===== src/rtl/muldiv_hilo_unit_pkg.sv =====
// Shared definitions for the HI/LO multiply/divide unit: FSM states, ALU control codes, step count.
// Latency: n/a (declarations only).
// Backpressure: n/a.
package mips_pkg;

  // ALU control encodings that EX decodes into start_div_i / start_mult_i.
  localparam logic [3:0] CTRL_DIV  = 4'b0011;
  localparam logic [3:0] CTRL_MULT = 4'b1100;

  // One restoring-division iteration per quotient bit.
  localparam int DIV_STEPS = 32;

  typedef enum logic [1:0] {
    ST_IDLE = 2'd0,
    ST_DIV  = 2'd1,
    ST_DONE = 2'd2
  } state_e;

endpackage


===== src/rtl/muldiv_hilo_unit_if.sv =====
// EX-stage <-> HI/LO unit bundle: start/cancel requests, operands, stall, result registers.
// Latency: n/a (wires only).
// Backpressure: busy_o is the stall back toward the pipeline.
// master = pipeline side (drives starts/operands), slave = the HI/LO unit.
interface muldiv_hilo_unit_if #(
  parameter int WIDTH = 32
);
  logic             start_div_i;
  logic             start_mult_i;
  logic             cancel_i;
  logic [WIDTH-1:0] src1_i;
  logic [WIDTH-1:0] src2_i;
  logic             busy_o;
  logic             done_o;
  logic             div_by_zero_o;
  logic [WIDTH-1:0] hi_o;
  logic [WIDTH-1:0] lo_o;

  modport master (
    output start_div_i, start_mult_i, cancel_i, src1_i, src2_i,
    input  busy_o, done_o, div_by_zero_o, hi_o, lo_o
  );

  modport slave (
    input  start_div_i, start_mult_i, cancel_i, src1_i, src2_i,
    output busy_o, done_o, div_by_zero_o, hi_o, lo_o
  );
endinterface


===== src/rtl/muldiv_hilo_unit_div_step.sv =====
// One restoring-division iteration: shift the {remainder, quotient} pair left, subtract if it fits.
// Latency: combinational.
// Backpressure: none.
// Ports: acc_i = current {rem, quo}, div_i = divisor, acc_o = {rem, quo} after this step.
module div_step #(
  parameter int WIDTH = 32
) (
  input  logic [2*WIDTH-1:0] acc_i,
  input  logic [WIDTH-1:0]   div_i,
  output logic [2*WIDTH-1:0] acc_o
);

  logic [2*WIDTH-1:0] acc_s;
  logic [WIDTH-1:0]   upper;

  always_comb begin
    acc_s = acc_i << 1;
    upper = acc_s[2*WIDTH-1:WIDTH];
    acc_o = acc_s;
    if (upper >= div_i) begin
      acc_o[2*WIDTH-1:WIDTH] = upper - div_i;
      acc_o[0]               = 1'b1;  // quotient bit lands in the vacated LSB
    end
  end

endmodule


===== src/rtl/muldiv_hilo_unit.sv =====
// HI/LO unit beside the EX ALU: single-cycle unsigned multiply, WIDTH-step restoring divide.
// Latency: multu 1 cycle; divu WIDTH+1 cycles to results (done_o then), divide-by-zero 1 cycle.
// Backpressure: busy_o stalls the pipeline from the divu issue cycle until the last step.
// Ports: clk_i, rst_i (async active-low), bus (slave side of muldiv_hilo_unit_if).
module muldiv_hilo_unit
  import mips_pkg::*;
#(
  parameter int WIDTH = DIV_STEPS
) (
  input  logic             clk_i,
  input  logic             rst_i,
  muldiv_hilo_unit_if.slave bus
);

  localparam int              CNT_W     = $clog2(WIDTH) + 1;
  localparam logic [CNT_W-1:0] LAST_STEP = CNT_W'(WIDTH - 1);

  state_e               state_q, state_d;
  logic [CNT_W-1:0]     cnt_q, cnt_d;
  logic [2*WIDTH-1:0]   acc_q, acc_d;
  logic [WIDTH-1:0]     div_q, div_d;
  logic [WIDTH-1:0]     hi_q, hi_d;
  logic [WIDTH-1:0]     lo_q, lo_d;
  logic                 dbz_q, dbz_d;

  logic                 accepting;
  logic [2*WIDTH-1:0]   acc_step;
  logic [2*WIDTH-1:0]   product;

  div_step #(.WIDTH(WIDTH)) u_div_step (
    .acc_i (acc_q),
    .div_i (div_q),
    .acc_o (acc_step)
  );

  assign accepting = (state_q != ST_DIV);
  assign product   = {{WIDTH{1'b0}}, bus.src1_i} * {{WIDTH{1'b0}}, bus.src2_i};

  always_comb begin
    state_d = state_q;
    cnt_d   = cnt_q;
    acc_d   = acc_q;
    div_d   = div_q;
    hi_d    = hi_q;
    lo_d    = lo_q;
    dbz_d   = dbz_q;

    if (state_q == ST_DIV) begin
      if (bus.cancel_i) begin
        // Flush abandons the division; architectural HI/LO keep their old values.
        state_d = ST_IDLE;
      end else begin
        acc_d = acc_step;
        cnt_d = cnt_q + CNT_W'(1);
        if (cnt_q == LAST_STEP) begin
          // Commit straight from the step output so results appear one cycle earlier.
          lo_d    = acc_step[WIDTH-1:0];
          hi_d    = acc_step[2*WIDTH-1:WIDTH];
          state_d = ST_DONE;
        end
      end
    end else begin
      // IDLE or DONE: DONE lasts one cycle unless a new division is taken.
      state_d = ST_IDLE;
      if (!bus.cancel_i) begin
        if (bus.start_div_i) begin
          if (bus.src2_i == '0) begin
            lo_d    = '1;
            hi_d    = bus.src1_i;
            dbz_d   = 1'b1;
            state_d = ST_DONE;
          end else begin
            acc_d   = {{WIDTH{1'b0}}, bus.src1_i};
            div_d   = bus.src2_i;
            cnt_d   = '0;
            dbz_d   = 1'b0;
            state_d = ST_DIV;
          end
        end else if (bus.start_mult_i) begin
          hi_d = product[2*WIDTH-1:WIDTH];
          lo_d = product[WIDTH-1:0];
        end
      end
    end
  end

  always_ff @(posedge clk_i or negedge rst_i) begin
    if (!rst_i) begin
      state_q <= ST_IDLE;
      cnt_q   <= '0;
      acc_q   <= '0;
      div_q   <= '0;
      hi_q    <= '0;
      lo_q    <= '0;
      dbz_q   <= 1'b0;
    end else begin
      state_q <= state_d;
      cnt_q   <= cnt_d;
      acc_q   <= acc_d;
      div_q   <= div_d;
      hi_q    <= hi_d;
      lo_q    <= lo_d;
      dbz_q   <= dbz_d;
    end
  end

  // Stall covers the issue cycle of a real (nonzero-divisor) division as well.
  assign bus.busy_o        = (state_q == ST_DIV) ||
                             (accepting && bus.start_div_i && !bus.cancel_i && (bus.src2_i != '0));
  assign bus.done_o        = (state_q == ST_DONE);
  assign bus.div_by_zero_o = dbz_q;
  assign bus.hi_o          = hi_q;
  assign bus.lo_o          = lo_q;

endmodule


===== src/flat_wrapper.sv =====
// flat-port wrapper written by rule: the top's interface ports become plain ports
module muldiv_hilo_unit_flat import mips_pkg::*;
#(
  parameter int WIDTH = DIV_STEPS
)
  (clk_i, rst_i, bus_start_div_i, bus_start_mult_i, bus_cancel_i, bus_src1_i, bus_src2_i, bus_busy_o, bus_done_o, bus_div_by_zero_o, bus_hi_o, bus_lo_o);
  muldiv_hilo_unit_if #(.WIDTH(WIDTH)) bus_i ();
  input  logic clk_i;
  input  logic rst_i;
  input wire logic [$bits(bus_i.start_div_i)-1:0] bus_start_div_i;
  input wire logic [$bits(bus_i.start_mult_i)-1:0] bus_start_mult_i;
  input wire logic [$bits(bus_i.cancel_i)-1:0] bus_cancel_i;
  input wire logic [$bits(bus_i.src1_i)-1:0] bus_src1_i;
  input wire logic [$bits(bus_i.src2_i)-1:0] bus_src2_i;
  output wire logic [$bits(bus_i.busy_o)-1:0] bus_busy_o;
  output wire logic [$bits(bus_i.done_o)-1:0] bus_done_o;
  output wire logic [$bits(bus_i.div_by_zero_o)-1:0] bus_div_by_zero_o;
  output wire logic [$bits(bus_i.hi_o)-1:0] bus_hi_o;
  output wire logic [$bits(bus_i.lo_o)-1:0] bus_lo_o;
  assign bus_i.start_div_i = bus_start_div_i;
  assign bus_i.start_mult_i = bus_start_mult_i;
  assign bus_i.cancel_i = bus_cancel_i;
  assign bus_i.src1_i = bus_src1_i;
  assign bus_i.src2_i = bus_src2_i;
  assign bus_busy_o = bus_i.busy_o;
  assign bus_done_o = bus_i.done_o;
  assign bus_div_by_zero_o = bus_i.div_by_zero_o;
  assign bus_hi_o = bus_i.hi_o;
  assign bus_lo_o = bus_i.lo_o;
  muldiv_hilo_unit #(.WIDTH(WIDTH)) u_core (.clk_i(clk_i), .rst_i(rst_i), .bus(bus_i));
endmodule

===== config.mk =====
export PLATFORM = ihp-sg13g2
export DESIGN_NAME = muldiv_hilo_unit_flat
export DESIGN_NICKNAME = d
export VERILOG_FILES = /design/src/rtl/muldiv_hilo_unit_pkg.sv /design/src/rtl/muldiv_hilo_unit_if.sv /design/src/rtl/muldiv_hilo_unit_div_step.sv /design/src/rtl/muldiv_hilo_unit.sv /design/src/flat_wrapper.sv
export SDC_FILE = /design/constraint.sdc
export NUM_CORES = 2
export LEC_CHECK = 0
export ABC_CLOCK_PERIOD_IN_PS = 10400
export BUFFER_PORTS_ARGS = -buffer_cell sg13g2_buf_2
export CORE_MARGIN = 25
export CORE_UTILIZATION = 40
export CTS_CLUSTER_SIZE = 6
export DETAILED_ROUTE_END_ITERATION = 8
export MAX_ROUTING_LAYER = Metal4
export PLACE_DENSITY = 0.6
export SLEW_MARGIN = 20
export SYNTH_ARGS = -nofsm -noshare
export SYNTH_HDL_FRONTEND = slang
export SYNTH_SLANG_ARGS = --single-unit

===== constraint.sdc =====
create_clock -name clk_i -period 10.4 [get_ports clk_i]
set_input_delay 0.52 -clock clk_i [delete_from_list [all_inputs] [get_ports clk_i]]
set_output_delay 0.52 -clock clk_i [all_outputs]
set_load 0.01 [all_outputs]

-- After elaboration in Yosys (flattened, before gate mapping)
Index checks and enable logic that the tools add are counted.
- register bits: 168
- bits of input ports: 69
- output and inout port bits: 67
- logic and storage cells: 68
- add/subtract/negate cells: 2
- multipliers: 1
- order comparisons: 1
- equal/unequal tests: 8
- mux-type cells: 33
- bitwise operators: 3
- reductions and logical operators: 13
- operators with widths (operator ; number):
    32-bit two-way mux ; 15
    63-bit two-way mux ; 5
    32-bit by 32-bit multiplier with 64-bit output ; 1
    32-bit greater-or-equal comparator ; 1
    32-bit logical NOT ; 1
    32-bit nonzero test ; 1
    32-bit subtractor ; 1
    6-bit two-way mux ; 5
    2-bit two-way mux ; 6
    4-bit AND reduction ; 2
    6-bit by 1-bit adder with 6-bit output, second input constant ; 1
    6-bit by 5-bit == test with 1-bit output, second input constant ; 1
    3-bit AND reduction ; 2
    2-bit by 1-bit inequality test with 1-bit output, second input constant ; 2
    1-bit logical AND ; 3
    3-bit by 1-bit inequality test with 1-bit output, second input constant ; 1
    3-bit by 2-bit inequality test with 1-bit output, second input constant ; 1
    1-bit NOT ; 3
    3-bit nonzero test ; 1
    2-bit by 1-bit == test with 1-bit output, second input constant ; 1
    2-bit == test, second input constant ; 1
    1-bit two-way mux ; 2
    2-bit inequality test, second input constant ; 1
    2-bit nonzero test ; 1
    other kinds (2) ; 2

-- Longest topological paths before layout
- depth in word-level cells: 5
- gate-level depth with buffers: 48
- gate-level depth less buffers: 33

-- Cells and area by module
Synthesis repeated with hierarchy kept, for this count alone.
- cells, all modules: 9370
- area, all modules: 103509.6 µm²
- by module, submodules not included (module ; times used ; cells an instance ; area each (µm²) ; sequential area each (µm²)):
    muldiv_hilo_unit ; 1 ; 8939 ; 99215.1 ; 8279.1
    div_step ; 1 ; 431 ; 4294.5 ; 0.0

-- Worst setup path after synthesis
Ideal clock, no wire load.
- kind: in2reg
- start: input port bus_src1_i[1]
- end: register u_core.hi_q[30] (netlist: u_core.bus.hi_o[30])
- library setup time: 126 ps
- arrival time: 5074 ps
- required time: 10274 ps
- setup slack: 5200 ps
- cell stages on the path: 46
- path buffers: 14
- cells stage by stage: buf_8 > and2_1 > buf_4 > and4_1 > buf_1 > xnor2_1 > xnor2_1 > buf_2 > nor3_1 > mux2_2 > buf_8 > a22oi_1 > buf_4 > or2_1 > buf_1 > a221oi_1 > xnor2_1 > buf_4 > [... 10 more ...] > a221oi_1 > buf_4 > a221oi_1 > buf_2 > a22oi_1 > buf_2 > nor3_2 > nand3b_1 > a21oi_2 > a21oi_2 > a21oi_2 > a22oi_1 > o21ai_1 > buf_2 > o21ai_1 > mux2_1 > nor4_2 > a21oi_1
- cells in the longest elaborated chain, start to end: 5
- RTL lines (what ; line ; RTL):
    start: declaration ; flat_wrapper.sv:13 ; input wire logic [$bits(bus_i.src1_i)-1:0] bus_src1_i;
    32-bit by 32-bit multiplier with 64-bit output ; muldiv_hilo_unit.sv:37 ; assign product = {{WIDTH{1'b0}}, bus.src1_i} * {{WIDTH{1'b0}}, bus.src2_i};
    32-bit two-way mux ; muldiv_hilo_unit.sv:79 ; end else if (bus.start_mult_i) begin
    32-bit two-way mux ; muldiv_hilo_unit.sv:66 ; if (bus.start_div_i) begin
    32-bit two-way mux ; muldiv_hilo_unit.sv:65 ; if (!bus.cancel_i) begin
    32-bit two-way mux ; muldiv_hilo_unit.sv:48 ; if (state_q == ST_DIV) begin
    end signal: assignment ; muldiv_hilo_unit.sv:101 ; hi_q <= hi_d;
    end: declaration ; muldiv_hilo_unit.sv:22 ; logic [WIDTH-1:0] hi_q, hi_d;
No other way between the ends. The select of a mux whose other input is x is not followed.
A chain may end at the register's enable or synchronous reset.

-- Final worst setup path
- start: input port bus_src1_i[5]
- end: register u_core.hi_q[30] (netlist: u_core.bus.hi_o[30])
The elaborated chain is that of the path after synthesis.

==> impl_metrics.ini <==
[outcome]
outcome = finished with violations
violations = max-fanout violations

[floorplanning]
num_rows = 132
fp.coreArea_sq_mm = 0.251
die_w_um = 554
die_area_sq_mm = 0.307
die_h_um = 554
io_pins = 136
start_util_pct = 40.4
tapCellCount = 0

[placed_design]
port_buffers = 135
dp_hpwl_um = 214000
globalplace.congestion = 0.610

[synth]
synthFlopType = dfrbpq_1
syn_nets = 9268
synth_warnings = 1
synth_comb_area_leader = simple AND/OR/NAND/NOR gates
muxShareOfSynthArea_pct = 1.72
syn_inst = 9199
syn_avg_cell_area_sq_um = 11.0
synth_cell_types = 39
synth-simple-area-share_pct = 30.6
seq_area_frac_synth_pct = 8.11
synth_area_sq_mm = 0.101
synth_compound_area_share_pct = 18.5
ys_seq_elements = 168
synth-xor-area-share_pct = 28.2

[finish]
fin_nets = 8985
seqCellArea_sq_mm = 0.00823
fill_cells = 16700
multi_input_area_sq_mm = 0.0802
syn_to_final_growth_pct = -3.95
final_layout_size_suffix_gt1_share_pct = 2.58
final_util_pct = 38.8

[timing]
holdWs_ns = 0.279
clock_skew_ns = 0.0164
grt_setup_unrepaired = no
fmax_mhz = 146
drv_fanout = 1
period_minus_slack_ns = 6.83
hold_viol = 0
fin_crit_sh_pct = 65.7
worst_pin_slew_ns = 0.596
drv_slew = 0
setup-violations-final = 0
relSlewSlack_pct = 76.2
tns_ns = 0

[setup_path]
critPathKind = input pin to register
cp.arrival_ns = 7.00
cp.required_ns = 10.57
cp-start-kind = input pin
slowest_delay_ns = 0.48
crit_buf_inv = 5
cpMaxStageDelayCell = a221oi_1
worst_path_most_repeated_cell = xnor2_1
cp_max_fo = 8
crit_family = compound AO/OA/AOI/OAI gates
end_kind = register

[cts]
ctsLongestPathBuffers = 3
clock_latency_ns = 0.30
post_cts_resized = 0
htreeDepth = 5
clkTransAtPathRegs_ns = 0.02
cts_root_buf = buf_16
ctsHoldBuffers = 0
postCtsSetupBuffers = 0
numCtsBuffers = 49
cts_tree = built
clock-sinks = 168

[global_routing]
overflow = 0
antenna_found_initial = 2
grt_pass1_vias = 53300
grt_pass1_wl_um = 370000
grt_max_degree = 17
grt_usage_pct = 13.8

[routing]
wl_per_cell_um = 27.8
drt_pre_antenna_iters = 5
viasPerCell = 6.40
drc = 0
vias = 57100
final_antenna_net_count = 0
drt-initial-drc-count = 3645
wl_um = 248000

[run]
maxCapViolCount = 0

[hold_path]
hold_class = register to register
## final timing paths
path	start	slack (ns)	endpoint	cells past startpoint
setup / recovery	bus_src1_i[5]	3.57	u_core.bus.hi_o[30]	38
hold / removal	u_core.bus.hi_o[9]	0.28	u_core.bus.hi_o[9]	2
setup reg to reg	u_core.acc_q[31]	4.84	u_core.bus.hi_o[11]	35
hold reg to reg	u_core.bus.hi_o[9]	0.28	u_core.bus.hi_o[9]	2
max in group asynchronous	rst_i	8.60	u_core.acc_q[48]	6
min in group asynchronous	rst_i	0.44	u_core.bus.lo_o[11]	1
## worst register-to-register path: cells and delay by family, from the launching register on
| family | cells | stage delay (ns) |
|---|---|---|
| simple gates | 10 | 1.18 |
| buf+inv | 2 | 0.48 |
| compound gates | 22 | 3.42 |
| flops | 1 | 0.21 |
| xor+xnor | 1 | 0.11 |
## Yosys cell counts, drive strengths merged, types with 30 or more instances
cell type / instances / area (sq um)
nand3b: 30 / 381
and3: 39 / 495
dfrbpq: 168 / 8230
or2: 247 / 2240
a21oi: 505 / 4650
nand2: 1687 / 12300
buf: 1059 / 11800
or3: 36 / 457
nor2: 634 / 4610
and2: 291 / 2640
o21ai: 899 / 8160
xor2: 481 / 6980
a221oi: 97 / 1410
a21o: 182 / 2320
nand4: 177 / 1930
nor2b: 160 / 1450
nand2b: 197 / 1790
nor3: 91 / 855
nor4: 32 / 370
inv: 237 / 1300
a22oi: 209 / 2270
nand3: 138 / 1250
mux2: 96 / 1740
xnor2: 1490 / 21600
## cell usage in the layout, fill, tap and decap left out, drive strengths merged
master / instances
antennanp: 2
a221oi: 97
nor3: 91
inv: 245
nand2b: 197
a21o: 182
nand3b: 30
nand3: 138
xnor2: 1490
or3: 36
and4: 13
a22oi: 209
mux2: 96
and2: 291
dfrbpq: 168
nand2: 1687
nand4: 177
nor2: 634
nor4: 32
nor2b: 160
buf: 774
a21oi: 505
and3: 39
o21ai: 899
or2: 247
or4: 4
xor2: 481
## layer usage
layer	track usage, %	vias to the layer above	wire length [um]
Metal5	-	-	0
Metal4	0.392	0	14500
Metal3	16.8	1866	113000
Metal2	23.6	26000	121000
Metal1	-	29200	-
## flip-flops by register name, indices dropped and copies added, names as in the netlist
signal,flops
u_core.cnt_q,6
u_core.div_q,32
u_core.bus.hi_o,32
u_core.bus.lo_o,32
u_core.bus.div_by_zero_o,1
u_core.state_q,2
u_core.acc_q,63
## logic make-up (layout without fill, tap and decap cells)
kind of cell	count (synthesis)	after routing
AND/OR/NAND/NOR	3776	3776
multiplexers	96	96
buffers and inverters	1296	1019
XOR/XNOR	1971	1971
flip-flops	168	168
AO/OA/AOI/OAI	1892	1892
other	0	2
## metrics by stage
step | cells | instance area, sq um | setup slack [ns]
after detailed placement | 8865 | 95200 | 3.32
after global placement | 8865 | 95200 | 3.39
final | 8924 | 97500 | 3.57
after CTS | 8922 | 97500 | 3.65
after global routing | 8924 | 97500 | 2.93
after floorplan | 9199 | 101000 | 5.20
## area by class of cell
class	instances	area share (%)
multi-input cells	7735	82.2
flip-flops and latches	168	8.44
repair buffers	725	5.65
clock buffers	49	2.28
inverters	237	1.33
clock inverters	8	0.0447
diodes	2	0.0112
Power is not shown: default switching activity piles up to over one toggle a cycle in this logic, so the estimate is an artifact.
